$ cat src/rtl/alu_pkg.sv
// Shared definitions for the registered 4-bit ALU: opcode encodings and the
// compare-flag derivation from the subtractor result.
package alu_pkg;

    typedef logic [1:0] opcode_t;

    localparam opcode_t OP_ADD = 2'b00;
    localparam opcode_t OP_SUB = 2'b01;
    localparam opcode_t OP_CMP = 2'b10;
    localparam opcode_t OP_AND = 2'b11;

    // Flags are returned as {agb, aeb, alb}. The carry comes from A + ~B + 1,
    // so it is 1 exactly when A >= B.
    function automatic logic [2:0] cmp_flags(input logic [3:0] diff, input logic carry);
        logic aeb;
        aeb = (diff == 4'b0000);
        return {carry & ~aeb, aeb, ~carry};
    endfunction

endpackage

$ cat src/rtl/rca4.sv
// 4-bit ripple-carry adder.
// It is built from four full-adder bit slices.
module rca4 (
    input  logic [3:0] a,
    input  logic [3:0] b,
    input  logic       cin,
    output logic [3:0] sum,
    output logic       cout
);

    logic [4:0] carry;

    assign carry[0] = cin;

    for (genvar i = 0; i < 4; i++) begin : g_fa
        assign sum[i]       = a[i] ^ b[i] ^ carry[i];
        assign carry[i + 1] = (a[i] & b[i]) | (carry[i] & (a[i] ^ b[i]));
    end

    assign cout = carry[4];

endmodule

$ cat src/rtl/four_bit_alu.sv
// Registered 4-bit unsigned ALU. The opcode selects which output group loads
// on each clock edge. Groups that are not selected hold their last value.
module four_bit_alu
    import alu_pkg::*;
(
    input  logic       clk,
    input  logic       rst,
    input  logic [1:0] S,
    input  logic [3:0] A,
    input  logic [3:0] B,
    output logic [3:0] Y_add,
    output logic       carry_add,
    output logic [3:0] Y_sub,
    output logic       carry_sub,
    output logic [3:0] Y_and,
    output logic       AGB,
    output logic       AEB,
    output logic       ALB
);

    logic [3:0] adder_b;
    logic       adder_cin;
    logic [3:0] adder_sum;
    logic       adder_cout;
    logic [2:0] flags;
    logic [3:0] and_val;

    // Subtract and compare both use A + ~B + 1. Only add uses B directly.
    assign adder_b   = (S == OP_ADD) ? B : ~B;
    assign adder_cin = (S != OP_ADD);

    rca4 u_rca4 (
        .a    (A),
        .b    (adder_b),
        .cin  (adder_cin),
        .sum  (adder_sum),
        .cout (adder_cout)
    );

    assign flags   = cmp_flags(adder_sum, adder_cout);
    assign and_val = A & B;

    always_ff @(posedge clk) begin
        if (rst) begin
            Y_add     <= 4'b0000;
            carry_add <= 1'b0;
            Y_sub     <= 4'b0000;
            carry_sub <= 1'b0;
            Y_and     <= 4'b0000;
            AGB       <= 1'b0;
            AEB       <= 1'b0;
            ALB       <= 1'b0;
        end else begin
            case (S)
                OP_ADD:  {carry_add, Y_add} <= {adder_cout, adder_sum};
                OP_SUB:  {carry_sub, Y_sub} <= {adder_cout, adder_sum};
                OP_CMP:  {AGB, AEB, ALB}    <= flags;
                default: Y_and              <= and_val;
            endcase
        end
    end

endmodule

$ cat config.mk
export PLATFORM = asap7
export DESIGN_NAME = four_bit_alu
export DESIGN_NICKNAME = d
export VERILOG_FILES = /design/src/rtl/alu_pkg.sv /design/src/rtl/rca4.sv /design/src/rtl/four_bit_alu.sv
export SDC_FILE = /design/constraint.sdc
export NUM_CORES = 1
export LEC_CHECK = 0
export BUFFER_PORTS_ARGS = -buffer_cell BUFx2_ASAP7_75t_R
export CORE_MARGIN = 1.5
export CORE_UTILIZATION = 29
export CORNER = TC
export CTS_BUF_LIST = BUFx8_ASAP7_75t_R
export DETAILED_ROUTE_END_ITERATION = 7
export HOLD_SLACK_MARGIN = 6.0
export PLACE_DENSITY_LB_ADDON = 0.25
export SYNTH_ARGS = -nofsm -noshare
export SYNTH_HDL_FRONTEND = slang
export SYNTH_SLANG_ARGS = --single-unit
$ cat constraint.sdc
# times in ps, capacitances in fF
create_clock -name clk -period 670 [get_ports clk]
set_clock_uncertainty 10 [all_clocks]
set_input_delay 167.5 -clock clk [delete_from_list [all_inputs] [get_ports clk]]
set_output_delay 167.5 -clock clk [all_outputs]
set_load 0.5 [all_outputs]
$ cat asap7_excerpts/config.mk
# Excerpt of asap7/config.mk
# The design's config.mk overrides what is set with ?=.
export DONT_USE_CELLS          = *x1p*_ASAP7* *xp*_ASAP7*
export DONT_USE_CELLS          += SDF* ICG*
export IO_PLACER_H             ?= M4
export IO_PLACER_V             ?= M5
export PLACE_DENSITY ?= 0.60
export MIN_ROUTING_LAYER       ?= M2
export MIN_CLK_ROUTING_LAYER   ?= M4
export MAX_ROUTING_LAYER       ?= M7
$ cat asap7_excerpts/tech.lef
# Excerpt of asap7/lef/asap7_tech_1x_201209.lef
LAYER M2
  TYPE ROUTING ;
  DIRECTION HORIZONTAL ;
  WIDTH 0.018 ;
  PITCH 0.045 0.036 ;
END M2
LAYER M3
  TYPE ROUTING ;
  DIRECTION VERTICAL ;
  PITCH 0.036 ;
  WIDTH 0.018 ;
END M3
LAYER M4
  TYPE ROUTING ;
  DIRECTION HORIZONTAL ;
  PITCH 0.048 ;
  WIDTH 0.024 ;
END M4
LAYER M5
  TYPE ROUTING ;
  DIRECTION VERTICAL ;
  PITCH 0.048 ;
  WIDTH 0.024 ;
END M5
LAYER M6
  TYPE ROUTING ;
  DIRECTION HORIZONTAL ;
  PITCH 0.064 ;
  WIDTH 0.032 ;
END M6
LAYER M7
  TYPE ROUTING ;
  DIRECTION VERTICAL ;
  PITCH 0.064 ;
  WIDTH 0.032 ;
  TYPE ROUTING ;
  DIRECTION VERTICAL ;
END M7
# Excerpt of asap7/lef/asap7sc7p5t_28_R_1x_220121a.lef
SITE asap7sc7p5t
  CLASS CORE ;
  SIZE 0.054 BY 0.270 ;
END asap7sc7p5t
$ cat asap7_excerpts/setRC.tcl
# Excerpt of asap7/setRC.tcl
# Resistance in kohm and capacitance in fF, per um of wire. Final timing uses extracted values instead.
set_layer_rc -layer M2 -resistance 4.62311E-02 -capacitance 1.84542E-01
set_layer_rc -layer M3 -resistance 3.63251E-02 -capacitance 1.53955E-01
set_layer_rc -layer M4 -resistance 2.03083E-02 -capacitance 1.89434E-01
set_layer_rc -layer M5 -resistance 1.93005E-02 -capacitance 1.71593E-01
set_layer_rc -layer M6 -resistance 1.18619E-02 -capacitance 1.76146E-01
set_layer_rc -layer M7 -resistance 1.25311E-02 -capacitance 1.47030E-01
set_wire_rc -signal -resistance 3.23151E-02 -capacitance 1.73323E-01
set_wire_rc -clock -resistance 5.13971E-02 -capacitance 1.44549E-01
$ cat asap7_excerpts/cells.lib
/* Excerpt of the cell library that the flow read, with its values unchanged. Cells: for some kinds
   of gate, the type with the most total area after synthesis of the first run. Some cells of the
   worst setup path after layout of the first run are included. Delay tables are given for some arcs
   of that path. Where several tables fit an arc's edges, the slowest sets its delay; tables that
   set no delay on this path are left out. The other tables are samples, cut to their first index
   points. All files have the units and conditions of the first. Everything else is left out. */
/* asap7/lib/NLDM/asap7sc7p5t_AO_RVT_TT_nldm_211120.lib.gz */
library (asap7sc7p5t_AO_RVT_TT_nldm_211120) {
  delay_model : table_lookup;
  capacitive_load_unit (1,ff);
  leakage_power_unit : "1pW";
  time_unit : "1ps";
  voltage_unit : "1V";
  nom_temperature : 25;
  nom_voltage : 0.7;
  operating_conditions (PVT_0P7V_25C) {
    process : 1;
    temperature : 25;
    voltage : 0.7;
  }
  lu_table_template (delay_template_7x7_x1) {
    variable_1 : input_net_transition;
    variable_2 : total_output_net_capacitance;
  }
  cell (AO21x2_ASAP7_75t_R) {
    area : 0.10206;
    pin (Y) {
      direction : output;
      function : "(A1 * A2) + (B)";
      timing () {
        related_pin : "A1";
        timing_sense : positive_unate;
        timing_type : combinational;
        cell_rise (delay_template_7x7_x1) {
          index_1 ("5, 10, 20, 40, 80, 160, 320");
          index_2 ("1.44, 2.88, 5.76, 11.52, 23.04, 46.08, 92.16");
          values ( \
            "20.2842, 23.944, 30.2981, 42.0542, 64.9992, 110.649, 201.796", \
            "21.4301, 25.0835, 31.4383, 43.1955, 66.1498, 111.801, 202.944", \
            "23.6579, 27.293, 33.6409, 45.3794, 68.3283, 113.982, 205.129", \
            "27.4792, 31.2099, 37.6147, 49.3877, 72.2717, 117.929, 209.096", \
            "33.1814, 36.9999, 43.4641, 55.2913, 78.4088, 124.023, 215.215", \
            "40.9707, 44.9927, 51.6106, 63.5778, 86.662, 132.432, 223.689", \
            "50.8409, 55.296, 62.2711, 74.4347, 97.5459, 143.323, 234.713" \
          );
        }
      }
    }
    pin (A1) {
      direction : input;
      capacitance : 0.556339;
    }
    pin (A2) {
      direction : input;
      capacitance : 0.5718;
    }
    pin (B) {
      direction : input;
      capacitance : 0.572446;
    }
  }
}
/* asap7/lib/NLDM/asap7sc7p5t_INVBUF_RVT_TT_nldm_220122.lib.gz */
library (asap7sc7p5t_INVBUF_RVT_TT_nldm_211120) {
  cell (INVx1_ASAP7_75t_R) {
    area : 0.04374;
    leakage_power () {
      value : 51.1588;
    }
    pin (Y) {
      direction : output;
      function : "!A";
    }
    pin (A) {
      direction : input;
      capacitance : 0.619928;
    }
  }
}
/* asap7/lib/NLDM/asap7sc7p5t_OA_RVT_TT_nldm_211120.lib.gz */
library (asap7sc7p5t_OA_RVT_TT_nldm_211120) {
  power_lut_template (power_template_7x7_x1) {
    variable_1 : input_transition_time;
    variable_2 : total_output_net_capacitance;
  }
  cell (OA211x2_ASAP7_75t_R) {
    area : 0.11664;
    leakage_power () {
      value : 158.446;
    }
    pin (Y) {
      direction : output;
      function : "(A1 * B * C) + (A2 * B * C)";
      internal_power () {
        related_pin : "C";
        when : "(!A1 * A2 * B)";
        rise_power (power_template_7x7_x1) {
          index_1 ("5, 10");
          index_2 ("1.44, 2.88");
          values ( \
            "0.182451, 0.188444", \
            "0.18054, 0.186668" \
          );
        }
      }
    }
    pin (A1) {
      direction : input;
      capacitance : 0.488092;
    }
    pin (A2) {
      direction : input;
      capacitance : 0.516908;
    }
    pin (B) {
      direction : input;
      capacitance : 0.393812;
    }
    pin (C) {
      direction : input;
      capacitance : 0.404454;
    }
  }
}
/* asap7/lib/NLDM/asap7sc7p5t_SEQ_RVT_TT_nldm_220123.lib */
library (asap7sc7p5t_SEQ_RVT_TT_nldm_220123) {
  power_lut_template (passive_power_template_7x1) {
    variable_1 : input_transition_time;
  }
  cell (DFFHQNx1_ASAP7_75t_R) {
    area : 0.2916;
    leakage_power () {
      value : 229.737;
    }
    pin (QN) {
      direction : output;
      function : "IQN";
    }
    pin (CLK) {
      direction : input;
      capacitance : 0.474736;
      internal_power () {
        when : "(!D * !QN)";
        fall_power (passive_power_template_7x1) {
          index_1 ("5, 10");
          values ( \
            "0.573837, 0.570405" \
          );
        }
      }
    }
    pin (D) {
      direction : input;
      capacitance : 0.558822;
    }
    ff (IQN,IQNN) {
      clocked_on : "CLK";
      next_state : "!D";
    }
  }
}
/* asap7/lib/NLDM/asap7sc7p5t_SIMPLE_RVT_TT_nldm_211120.lib.gz */
library (asap7sc7p5t_SIMPLE_RVT_TT_nldm_211120) {
  lu_table_template (delay_template_7x7_x1) {
    variable_1 : input_net_transition;
    variable_2 : total_output_net_capacitance;
  }
  cell (FAx1_ASAP7_75t_R) {
    area : 0.20412;
    pin (CON) {
      direction : output;
      function : "(!A * !B) + (!A * !CI) + (!B * !CI)";
      timing () {
        related_pin : "B";
        timing_sense : negative_unate;
        timing_type : combinational;
        when : "(A * !CI)";
        cell_fall (delay_template_7x7_x1) {
          index_1 ("5, 10, 20, 40, 80, 160, 320");
          index_2 ("0.72, 1.44, 2.88, 5.76, 11.52, 23.04, 46.08");
          values ( \
            "15.7231, 19.987, 28.323, 44.902, 77.5839, 142.936, 273.584", \
            "17.213, 21.5257, 29.8683, 46.3445, 79.1038, 144.464, 275.067", \
            "20.4718, 24.7767, 33.1976, 49.7263, 82.5857, 147.902, 278.431", \
            "26.1427, 31.0518, 39.6323, 56.3047, 89.08, 154.502, 285.005", \
            "34.0301, 40.6195, 51.7009, 69.926, 102.826, 168.187, 298.465", \
            "44.0938, 53.0143, 67.971, 91.7426, 129.305, 194.483, 325.21", \
            "56.9981, 68.8583, 88.4316, 121.075, 171.821, 248.868, 379.716" \
          );
        }
      }
    }
    pin (SN) {
      direction : output;
      function : "(A * B * !CI) + (A * !B * CI) + (!A * B * CI) + (!A * !B * !CI)";
    }
    pin (A) {
      direction : input;
      capacitance : 1.82696;
    }
    pin (B) {
      direction : input;
      capacitance : 1.99671;
    }
    pin (CI) {
      direction : input;
      capacitance : 1.49446;
    }
  }
  cell (OR2x6_ASAP7_75t_R) {
    area : 0.17496;
    pin (Y) {
      direction : output;
      function : "(A) + (B)";
      timing () {
        related_pin : "A";
        timing_sense : positive_unate;
        timing_type : combinational;
        cell_rise (delay_template_7x7_x1) {
          index_1 ("5, 10, 20, 40, 80, 160, 320");
          index_2 ("2.88, 5.76, 11.52, 23.04, 46.08, 92.16, 184.32");
          values ( \
            "19.2112, 21.8985, 26.4452, 34.5963, 50.2413, 81.1478, 142.826", \
            "20.8617, 23.5441, 28.0828, 36.2492, 51.8916, 82.8105, 144.505", \
            "24.3904, 27.0488, 31.5485, 39.7048, 55.3347, 86.2649, 147.947", \
            "30.6168, 33.3015, 37.7985, 45.9777, 61.668, 92.526, 154.28", \
            "39.1408, 42.0123, 46.6929, 54.9367, 70.6264, 101.566, 163.192", \
            "50.94, 54.1056, 59.0896, 67.5129, 83.1278, 113.905, 175.714", \
            "66.2644, 69.9867, 75.5844, 84.4105, 100.115, 130.915, 192.598" \
          );
        }
      }
    }
    pin (A) {
      direction : input;
      capacitance : 1.01676;
    }
    pin (B) {
      direction : input;
      capacitance : 1.00292;
    }
  }
}
# The excerpt's cells in the synthesized netlist of the first run
[synth_cells_by_type] cell_type="DFFHQNx1" n=17 total_area_um2=4.957
[synth_cells_by_type] cell_type="OA211x2" n=11 total_area_um2=1.283
[synth_cells_by_type] cell_type="INVx1" n=25 total_area_um2=1.094
[synth_cells_by_type] cell_type="FAx1" n=3 total_area_um2=0.612
[synth_cells_by_type] cell_type="OR2x6" n=1 total_area_um2=0.175
[synth_cells_by_type] cell_type="AO21x2" n=1 total_area_um2=0.102
[synth_cells_by_type] cell_type="types not in the excerpt (19)" n=45 total_area_um2=4.972
[synth_cells_by_type] cell_type="total" n=103 total_area_um2=13.195

# Cell delays on the worst setup path of the routed design of the first run
# Loads are pin plus wire capacitance. Wire resistance can move a delay away from a plain table lookup.
[layout_launch] kind="input to register" port_arrival_ps=167.5
[layout_arcs] cell_type="BUFx2" arc="A->Y" edge_in_out="rise->rise" input_wire_delay_ps=0.0 in_slew_ps=0.1 load_cap_fF=15.07 arc_delay_ps=41.5
[layout_arcs] cell_type="OR2x6" arc="A->Y" edge_in_out="rise->rise" input_wire_delay_ps=1.9 in_slew_ps=74.7 load_cap_fF=4.50 arc_delay_ps=39.5
[layout_arcs] cell_type="XNOR2x2" arc="B->Y" edge_in_out="rise->fall" input_wire_delay_ps=0.3 in_slew_ps=14.8 load_cap_fF=2.04 arc_delay_ps=38.3
[layout_arcs] cell_type="FAx1" arc="B->CON" edge_in_out="fall->rise" input_wire_delay_ps=0.1 in_slew_ps=14.2 load_cap_fF=2.04 arc_delay_ps=33.9
[layout_arcs] cell_type="FAx1" arc="B->CON" edge_in_out="rise->fall" input_wire_delay_ps=0.1 in_slew_ps=54.2 load_cap_fF=0.75 arc_delay_ps=29.2
[layout_arcs] cell_type="INVx1" arc="A->Y" edge_in_out="fall->rise" input_wire_delay_ps=0.1 in_slew_ps=31.3 load_cap_fF=2.07 arc_delay_ps=21.3
[layout_arcs] cell_type="FAx1" arc="B->CON" edge_in_out="rise->fall" input_wire_delay_ps=0.1 in_slew_ps=26.1 load_cap_fF=3.16 arc_delay_ps=36.7
[layout_arcs] cell_type="FAx1" arc="CON->SN" edge_in_out="fall->rise" input_wire_delay_ps=0.0 in_slew_ps=52.6 load_cap_fF=1.41 arc_delay_ps=29.9
[layout_arcs] cell_type="AND4x1" arc="C->Y" edge_in_out="rise->rise" input_wire_delay_ps=0.1 in_slew_ps=52.5 load_cap_fF=2.01 arc_delay_ps=43.8
[layout_arcs] cell_type="AO21x2" arc="A1->Y" edge_in_out="rise->rise" input_wire_delay_ps=0.2 in_slew_ps=26.8 load_cap_fF=0.68 arc_delay_ps=23.0
[layout_capture] arrival_ps=507.6 required_ps=692.7 slack_ps=185.0

==> out/qor.csv, run 1 <==
metric,value,unit
grt_pass1_wl,458,µm
core_area,43.39,µm²
clk_pin_slew_worst_paths,13,ps
grt_max_degree,19,
grtUsageTotal,0.03830,
multiInputGateArea,6.226,µm²
start_kind,input port,
synthTopCellsByArea,"DFFHQNx1 (38%), OA211x2 (9.7%), INVx1 (8.3%), OA21x2 (6.2%), XNOR2x2 (4.9%)",
timing.final.ws_setup,185.0,ps
ys_ff_latch,17,
synth_top_area_share,0.3757,
htreeDepth,1,
rsz0062_at_grt,false,
die_w,9.745,µm
post-cts-setup-buffer-count,0,
regToRegStartpoint,AEB$_SDFFE_PP0P_,
drtIter0Drc,28,
stdcell_count,178,
design.die.area,94.97,µm²
pre_cts_slack,135.2,ps
ir_drop,0.9266,mV
nets,146,
postPlaceCellArea,15.83,µm²
min_path_type,reg2reg,
gp_congestion,0.4821,
cts_resized,0,
crit_family,adder cells,
clkLatencyLatePin,44,ps
hold_depth,1,
tightestPinTransition,91.16,ps
port_buffers,28,
dr.pass1.iters,3,
area_delta_synth_final,24.31,%
final_layout_size_suffix_gt1_frac,0.4692,
rows,24,
grt_pass1_vias,926,
syn_inst,103,
worstSetupPathType,in2reg,
fin_area,16.40,µm²
p_leak,13.65,nW
ios,29,
fin_crit,485.0,ps
drc,0,
routed-via-count,944,
synth.avg_cell_area,0.1281,µm²
initial_core_util,0.3041,
crit_path_cell_trace,BUFx2 -> OR2x6 -> XNOR2x2 -> FAx1 -> FAx1 -> INVx1 -> FAx1 -> AND4x1 -> AO21x2,
regArea,4.957,µm²
critPathRequiredTime,693,ps
cp_slowest_cell,FAx1,
setup_tns,0,ps
rrSetupSlack,533,ps
hp-start,Y_sub[0]$_SDFFE_PP0P_,
fill_cells,222,
ys_seq_area_frac,0.3757,
cts_made_buffers,3,
cts.path.max_buffers,2,
path_buf_inv,2,
clock_sinks,17,
diodes,0,
cts_hold_buf,0,
cts_tree,built,
arrival,508,ps
p_per_area,4615,nW/µm²
wl_per_cell,1.573,µm
max_freq,2.062,GHz
maxSlewViolCount,0,
gr-total-overflow,0,
status,completed,
startpoint,S[0],
min_to,Y_sub[0]$_SDFFE_PP0P_,
dp.cells,174,
wirelength,280,µm
crit_fanout,18,
drv_cap,0,
cts_root_buffer,BUFx8,
synth.distinct_cells,25,
dp_hpwl,226.3,µm
via_per_inst,5.303,
fin_crit_sh,0.7238,
hold_violations,0,
die_h,9.745,µm
setup_viol,0,
r2r-end,AEB$_SDFFE_PP0P_,
relSlewSlack,0.7151,
cp_common_cell,FAx1,
synth_top_cell_by_area,DFFHQNx1,
yosys_warnings,1,
async_flop_share,0,
syn_area,13.20,µm²
worstSetupEndpointType,register,
ff2ff_path_depth,3,
syn_nets,118,
antenna_left,0,
critPathMaxStageDelay,67,ps
synth_ff_type,DFFHQNx1,
[registers in the layout, indices dropped and copies added (netlist names)]
name / cells
Y_add: 4
Y_and: 4
Y_sub: 4
AEB: 1
AGB: 1
ALB: 1
carry_add: 1
carry_sub: 1
[routing by layer]
layer  vias up  routed length, µm  global-route usage
M4          16                 26             0.01718
M3          60                114             0.06344
M1         381                  -                   -
M2         487                125             0.09013
M7           -                  0                   0
M6           0                  0                   0
M5           0                 13             0.01735
[metrics by stage]
stage	hold WS (ps)	total power [W]	util
after global routing	52.64	0.00007875	0.3780
after CTS	49.54	0.00007664	0.3780
final	48.58	0.00007570	0.3780
after floorplan	45.75	0.00004780	-
after global placement	48.72	0.00005175	0.3649
after detailed placement	47.99	0.00005174	0.3649
[how the worst max path moves through the flow]
stage / endpoint / cells past startpoint
final: AEB$_SDFFE_PP0P_ / 9
after global routing: AEB$_SDFFE_PP0P_ / 9
after CTS: AEB$_SDFFE_PP0P_ / 9
after detailed placement: AEB$_SDFFE_PP0P_ / 9
after global placement: AEB$_SDFFE_PP0P_ / 9
after floorplan: AEB$_SDFFE_PP0P_ / 9
[area by class of cell]
type / instances / area share
flip-flops and latches: 17 / 0.3022
clock buffers: 3 / 0.03200
well taps: 48 / 0.08533
repair buffers: 28 / 0.1244
multi-input cells: 54 / 0.3796
inverters: 27 / 0.07378
clock inverters: 1 / 0.002667
[placed cells by master, fill, tap and decap left out]
master    instances
AND2x2            1
AND3x1            2
AND4x1            5
AO21x1            4
AO21x2            1
AOI211x1          1
BUFx2            28
BUFx8             3
DFFHQNx1         17
FAx1              3
INVx1            26
INVx2             2
NAND2x1           5
NOR2x2            1
OA211x2          11
OA21x2            8
OAI21x1           1
OAI22x1           1
OR2x2             1
OR2x6             1
OR3x1             3
OR4x1             1
XNOR2x2           4
[cells by family after synthesis]
group                    Yosys count  synth area share
AO/OA/AOI/OAI                     27            0.2265
flip-flops                        17            0.3757
adder cells (fa/ha/maj)            3           0.04641
AND/OR/NAND/NOR                   20            0.1503
XOR/XNOR                           4           0.04862
buffers and inverters             32            0.1525
[where the power goes]
| part | switching [W] | total, W | internal, W |
|---|---|---|---|
| registers | 0.000000701 | 0.0000335 | 0.0000328 |
| logic | 0.00000889 | 0.0000172 | 0.00000832 |
| clock network | 0.00000955 | 0.0000250 | 0.0000155 |
| total | 0.0000191 | 0.0000757 | 0.0000566 |
[cell usage after synthesis, types with 3 or more instances]
cell       n
NAND2x1    5
AND4x1     5
AO21x1     4
DFFHQNx1  17
XNOR2x2    4
OA21x2     8
OR3x1      3
FAx1       3
OA211x2   11
INVx1     25
Note: power is estimated with default switching activity, not from simulation.
==> run 2: changes to the inputs <==
--- a/config.mk
+++ b/config.mk
@@ -5,6 +5,7 @@
 export SDC_FILE = /design/constraint.sdc
 export NUM_CORES = 1
 export LEC_CHECK = 0
+export ABC_AREA = 1
 export BUFFER_PORTS_ARGS = -buffer_cell BUFx2_ASAP7_75t_R
 export CORE_MARGIN = 1.5
 export CORE_UTILIZATION = 29
==> constraint.sdc (replaced) <==
# times in ps, capacitances in fF
create_clock -name clk -period 500 [get_ports clk]
set_clock_uncertainty 10 [all_clocks]
set_input_delay 125 -clock clk [delete_from_list [all_inputs] [get_ports clk]]
set_output_delay 125 -clock clk [all_outputs]
set_load 0.5 [all_outputs]
==> out/qor.csv, run 2 <==
metric,value,unit,change
area_delta_synth_final,30.83,%,
p_total,0.0001061,W,+40%
layout.cells.most_common_list,"BUFx2 (28), INVx1 (26), DFFHQNx1 (17), AO21x1 (10), AOI21x1 (9)",,
die_h,9.659,µm,-0.88%
yosysMostFrequentCell,INVx1,,
syn_inst,100,,-2.9%
critPathRequiredTime,529,ps,-163 ps
drc,0,,unchanged
synth_top_area_share,0.3855,,+0.009797
stdcell_count,180,,+1.1%
reg_top3,"Y_add x4, Y_and x4, Y_sub x4",,
ios,29,,unchanged
dp_hpwl,206.8,µm,-8.6%
p_leak,12.51,nW,-8.4%
postPlaceCellArea,16.26,µm²,+2.7%
maxSlewViolCount,0,,unchanged
hold_violations,0,,unchanged
synth.distinct_cells,22,,-12%
synth_common_cells,"INVx1 (25), DFFHQNx1 (17), AO21x1 (10)",,
drv_cap,0,,unchanged
wirelength,244,µm,-13%
design.die.area,93.30,µm²,-1.8%
critPathMaxStageDelay,92,ps,+25 ps
intPower,0.00007637,W,+35%
grtUsageTotal,0.03577,,-0.002538
die_w,9.659,µm,-0.88%
cp_common_cell,FAx1,,
switchingPower,0.00002977,W,+56%
antenna_left,0,,unchanged
worstSetupPathType,in2reg,,
synth.avg_cell_area,0.1286,µm²,+0.38%
via_per_inst,4.828,,-9.0%
grt_pass1_wl,407,µm,-11%
port_buffers,28,,unchanged
arrival,482,ps,-26 ps
worstSetupEndpointType,register,,
crit_fanout,5,,-13
cts_hold_buf,0,,unchanged
synthTopCellsByArea,"DFFHQNx1 (39%), INVx1 (8.5%), AOI21x1 (8.2%), AO21x1 (6.8%), AOI211x1 (6.8%)",,
rows,24,,unchanged
grt_max_degree,15,,-4
syn_area,12.86,µm²,-2.5%
rsz0062_at_grt,false,,
core_area,43.04,µm²,-0.81%
pwr-share-seq,0.428,,-0.014
routed-via-count,869,,-7.9%
wl_per_cell,1.356,µm,-14%
fin_crit,452.1,ps,
cp_slowest_cell,FAx1,,
async_flop_share,0,,unchanged
gr-total-overflow,0,,unchanged
fill_cells,228,,+2.7%
cts.path.max_buffers,2,,unchanged
fin_area,16.83,µm²,+2.6%
start_kind,input port,,
cts_resized,0,,unchanged
grt_pass1_vias,890,,-3.9%
clkLatencyLatePin,44,ps,about the same
cts_tree,built,,
htreeDepth,1,,unchanged
min_path_type,reg2reg,,
nets,148,,+1.4%
dr.pass1.iters,2,,-1
post-cts-setup-buffer-count,0,,unchanged
clk_pin_slew_worst_paths,14,ps,about the same
p_per_area,6309,nW/µm²,+37%
swShare,0.2804,,+0.02769
layout_commonest_cell,BUFx2,,
gp_congestion,0.4772,,-1.0%
max_freq,2.212,GHz,
final_layout_size_suffix_gt1_frac,0.3485,,-0.1207
dp.cells,176,,+1.1%
combPwrFrac,0.249,,+0.022
crit_path_cell_trace,BUFx2 -> NOR2x2 -> XOR2x1 -> FAx1 -> FAx1 -> INVx1 -> FAx1 -> NAND3x1 -> INVx1 -> NAND2x1 -> AOI21x1,,
diodes,0,,unchanged
yosys_warnings,1,,unchanged
setup_viol,0,,unchanged
relSlewSlack,0.6691,,-0.04603
ys_ff_latch,17,,unchanged
synth_top_cell_by_area,DFFHQNx1,,
ys_seq_area_frac,0.3855,,+0.009797
synth_ff_type,DFFHQNx1,,
fin_crit_sh,0.9041,,
ir_drop,1.280,mV,+38%
status,completed,,
clock_sinks,17,,unchanged
tightestPinTransition,105.9,ps,+14.73 ps
cts_made_buffers,3,,unchanged
syn_nets,115,,-2.5%
initial_core_util,0.2988,,-0.005311
cts_root_buffer,BUFx8,,
p_clk_frac,0.323,,-0.008
drtIter0Drc,23,,-18%
[run 2: cell count changes in the layout (fill, tap and decap cells not counted), sizes merged, moves of 3 or more]
| cell | previous run | this run |
|---|---|---|
| AND4 | 5 | 0 |
| AO21 | 5 | 10 |
| AOI21 | 0 | 9 |
| AOI211 | 1 | 5 |
| NOR2 | 1 | 5 |
| OA21 | 8 | 4 |
| OA211 | 11 | 0 |
| OR3 | 3 | 0 |
[run 2: final cells by class]
type	instances	area, µm²	area share
Tap cell	48	1.400	0.08319
Clock inverter	1	0.04374	0.002600
Multi-Input combinational cell	53	6.401	0.3804
Inverter	28	1.283	0.07626
Timing Repair Buffer	30	2.216	0.1317
Sequential cell	17	4.957	0.2946
Clock buffer	3	0.5249	0.03120
[run 2: stage by stage]
stage          hold WS [ps]  utilization  TNS (ps)  worst slack [ps]
6_report              50.27       0.3909         0             47.93
3_3_place_gp          48.80       0.3777         0             1.481
4_1_cts               49.80       0.3909         0             45.45
2_1_floorplan         46.87            -         0             35.94
3_5_place_dp          49.60       0.3777   -0.1258           -0.1258
5_1_grt               54.11       0.3909         0             26.27
[run 2: path summary, 6_finish.rpt]
| kind | slack (ps) | endpoint | depth (start not counted) | from |
|---|---|---|---|---|
| worst min-delay path | 50 | ALB$_SDFFE_PP0P_ | 1 | ALB$_SDFFE_PP0P_ |
| worst max-delay path | 48 | AEB$_SDFFE_PP0P_ | 11 | S[0] |
| worst max register to register | 375 | Y_and[2]$_SDFFE_PP0N_ | 3 | Y_and[2]$_SDFFE_PP0N_ |
| worst min register to register | 50 | ALB$_SDFFE_PP0P_ | 1 | ALB$_SDFFE_PP0P_ |
[run 2: cell families after synthesis]
kind of cell    count (synthesis)  share of synthesized area
compound gates                 30                     0.2676
xor+xnor                        4                    0.05329
fa+ha+maj                       3                    0.04762
buf+inv                        30                     0.1168
flops                          17                     0.3855
simple gates                   16                     0.1293
[run 2: critical path, delay by kind of cell]
family                   cells  cell delay [ps]
AND/OR/NAND/NOR              3               88
buffers and inverters        3               65
XOR/XNOR                     1               32
AO/OA/AOI/OAI                1               11
adder cells (fa/ha/maj)      3              158
[run 2: metal layers]
layer / GRT usage / routed length, µm
M2: 0.07194 / 92
M3: 0.06577 / 110
M4: 0.01486 / 19
M5: 0.02338 / 21
M6: 0 / 0
M7: 0 / 0
[run 2: power groups by stage]
stage | logic [W] | registers (W) | clock network (W)
after floorplan | 0.0000184 | 0.0000465 | 0
after global placement | 0.0000268 | 0.0000466 | 0
after detailed placement | 0.0000269 | 0.0000466 | 0
after CTS | 0.0000270 | 0.0000455 | 0.0000346
after global routing | 0.0000282 | 0.0000456 | 0.0000365
final | 0.0000264 | 0.0000454 | 0.0000343
==> run 3: changes to the inputs <==
--- a/config.mk
+++ b/config.mk
@@ -8,7 +8,7 @@
 export ABC_AREA = 1
 export BUFFER_PORTS_ARGS = -buffer_cell BUFx2_ASAP7_75t_R
 export CORE_MARGIN = 1.5
-export CORE_UTILIZATION = 29
+export CORE_UTILIZATION = 40
 export CORNER = TC
 export CTS_BUF_LIST = BUFx8_ASAP7_75t_R
 export DETAILED_ROUTE_END_ITERATION = 7
==> out/qor.csv, run 3 (synthesis results as in run 2) <==
metric,value,unit,change
drtIter0Drc,11,,-52%
critPathMaxStageDelay,94,ps,+2 ps
post-cts-setup-buffer-count,0,,unchanged
gr-total-overflow,0,,unchanged
p_per_area,6359,nW/µm²,+0.79%
layout_commonest_cell,BUFx2,,
drc,0,,unchanged
hp-start,ALB$_SDFFE_PP0P_,,
crit_fanout,6,,+1
ff2ff_path_depth,3,,unchanged
antenna_left,0,,unchanged
dp_hpwl,196.8,µm,-4.8%
port_buffers,28,,unchanged
initial_core_util,0.4241,,+0.1253
clkLatencyLatePin,44,ps,about the same
r2r-end,Y_and[2]$_SDFFE_PP0N_,,
fin_crit_sh,0.9124,,+0.008228
relSlewSlack,0.6583,,-0.01083
via_per_inst,5.105,,+5.7%
grt_pass1_wl,404,µm,-0.74%
rsz0062_at_grt,false,,
gp_congestion,0.4850,,+1.6%
dp.cells,168,,-4.5%
maxSlewViolCount,0,,unchanged
hold_violations,0,,unchanged
rows,20,,-17%
core_area,30.33,µm²,-30%
stdcell_count,172,,-4.4%
whs,50.43,ps,+0.1636 ps
min_to,ALB$_SDFFE_PP0P_,,
wl_per_cell,1.331,µm,-1.8%
ir_drop,3.057,mV,+140%
status,completed,,
regToRegStartpoint,Y_and[2]$_SDFFE_PP0N_,,
grtUsageTotal,0.04019,,+0.004420
critPathRequiredTime,529,ps,about the same
worstSetupPathType,in2reg,,
die_h,8.670,µm,-10%
routed-via-count,878,,+1.0%
rrSetupSlack,378,ps,+3 ps
cp_common_cell,FAx1,,
cts_root_buffer,BUFx8,,
p_leak,12.51,nW,unchanged
cts.path.max_buffers,2,,unchanged
wirelength,229,µm,-6.1%
cts_tree,built,,
nets,148,,unchanged
start_kind,input port,,
wl_m2,84,µm,-8.7%
cp_slowest_cell,FAx1,,
crit_path_cell_trace,BUFx2 -> NOR2x2 -> XOR2x1 -> FAx1 -> FAx1 -> INVx1 -> FAx1 -> NAND3x1 -> INVx1 -> NAND2x1 -> AOI21x1,,
cts_made_buffers,3,,unchanged
min_path_type,reg2reg,,
tightestPinTransition,109.4,ps,+3.464 ps
grt_max_degree,15,,unchanged
die_w,8.670,µm,-10%
fin_area,16.59,µm²,-1.4%
area_delta_synth_final,29.02,%,
cts_hold_buf,0,,unchanged
max_freq,2.192,GHz,-0.90%
dr.pass1.iters,2,,unchanged
hold_depth,1,,unchanged
setup_viol,0,,unchanged
fill_cells,167,,-27%
utilization,0.5471,,+0.1562
cts_resized,0,,unchanged
final_layout_size_suffix_gt1_frac,0.3485,,unchanged
clock_sinks,17,,unchanged
htreeDepth,1,,unchanged
wl_m3,107,µm,-2.7%
dr_wl_m4,19,µm,unchanged
top_layer,M5,,
clk_pin_slew_worst_paths,14,ps,about the same
diodes,0,,unchanged
grt_pass1_vias,898,,+0.90%
fin_crit,456.2,ps,+4.114 ps
drv_cap,0,,unchanged
arrival,485,ps,+4 ps
design.die.area,75.17,µm²,-19%
ios,29,,unchanged
reg_top3,"Y_add x4, Y_and x4, Y_sub x4",,
p_total,0.0001055,W,-0.61%
postPlaceCellArea,16.02,µm²,-1.4%
layout.cells.most_common_list,"BUFx2 (28), INVx1 (26), DFFHQNx1 (17), AO21x1 (10), AOI21x1 (9)",,
worstSetupEndpointType,register,,
==> run 3: critical path, delay by kind of cell <==
family	cells	cell delay (ps)
buffers and inverters	3	64
xor gates and xnor gates	1	33
AOI/OAI and AO/OA	1	11
adders and majority gates	3	160
and+or+nand+nor	3	90
==> run 3: per-layer routing <==
metal | vias up | track usage
M4 | 22 | 0.02078
M1 | 360 | -
M7 | - | 0
M3 | 40 | 0.07587
M6 | 0 | 0
M5 | 0 | 0.01948
M2 | 456 | 0.08108
==> run 3: worst max-delay path by stage <==
stage	startpoint	endpoint	slack [ps]	depth (start not counted)
2_1_floorplan	S[0]	AGB$_SDFFE_PP0P_	36	10
6_report	S[0]	AEB$_SDFFE_PP0P_	44	11
3_5_place_dp	S[0]	AGB$_SDFFE_PP0P_	-6	10
3_3_place_gp	S[0]	AGB$_SDFFE_PP0P_	2	10
5_1_grt	S[0]	AEB$_SDFFE_PP0P_	24	11
4_1_cts	S[0]	AEB$_SDFFE_PP0P_	42	11
==> run 3: cell type report <==
class	count	area (µm²)	area share
clock buffer	3	0.5249	0.03163
clock inverter	1	0.04374	0.002636
inverter	28	1.283	0.07733
multi-input combinational	53	6.401	0.3858
sequential	17	4.957	0.2988
tap	40	1.166	0.07030
timing repair buffer	30	2.216	0.1336
==> run 3: metrics by stage <==
step	worst slack [ps]	TNS, ps
2_1_floorplan	35.94	0
3_3_place_gp	2.044	0
3_5_place_dp	-6.339	-10.73
4_1_cts	41.97	0
5_1_grt	24.00	0
6_report	43.82	0
==> run 3: power breakdown <==
group          switching, W  internal [W]
logic             0.0000150     0.0000114
clock network     0.0000130     0.0000208
registers        0.00000114     0.0000442
total             0.0000291     0.0000763
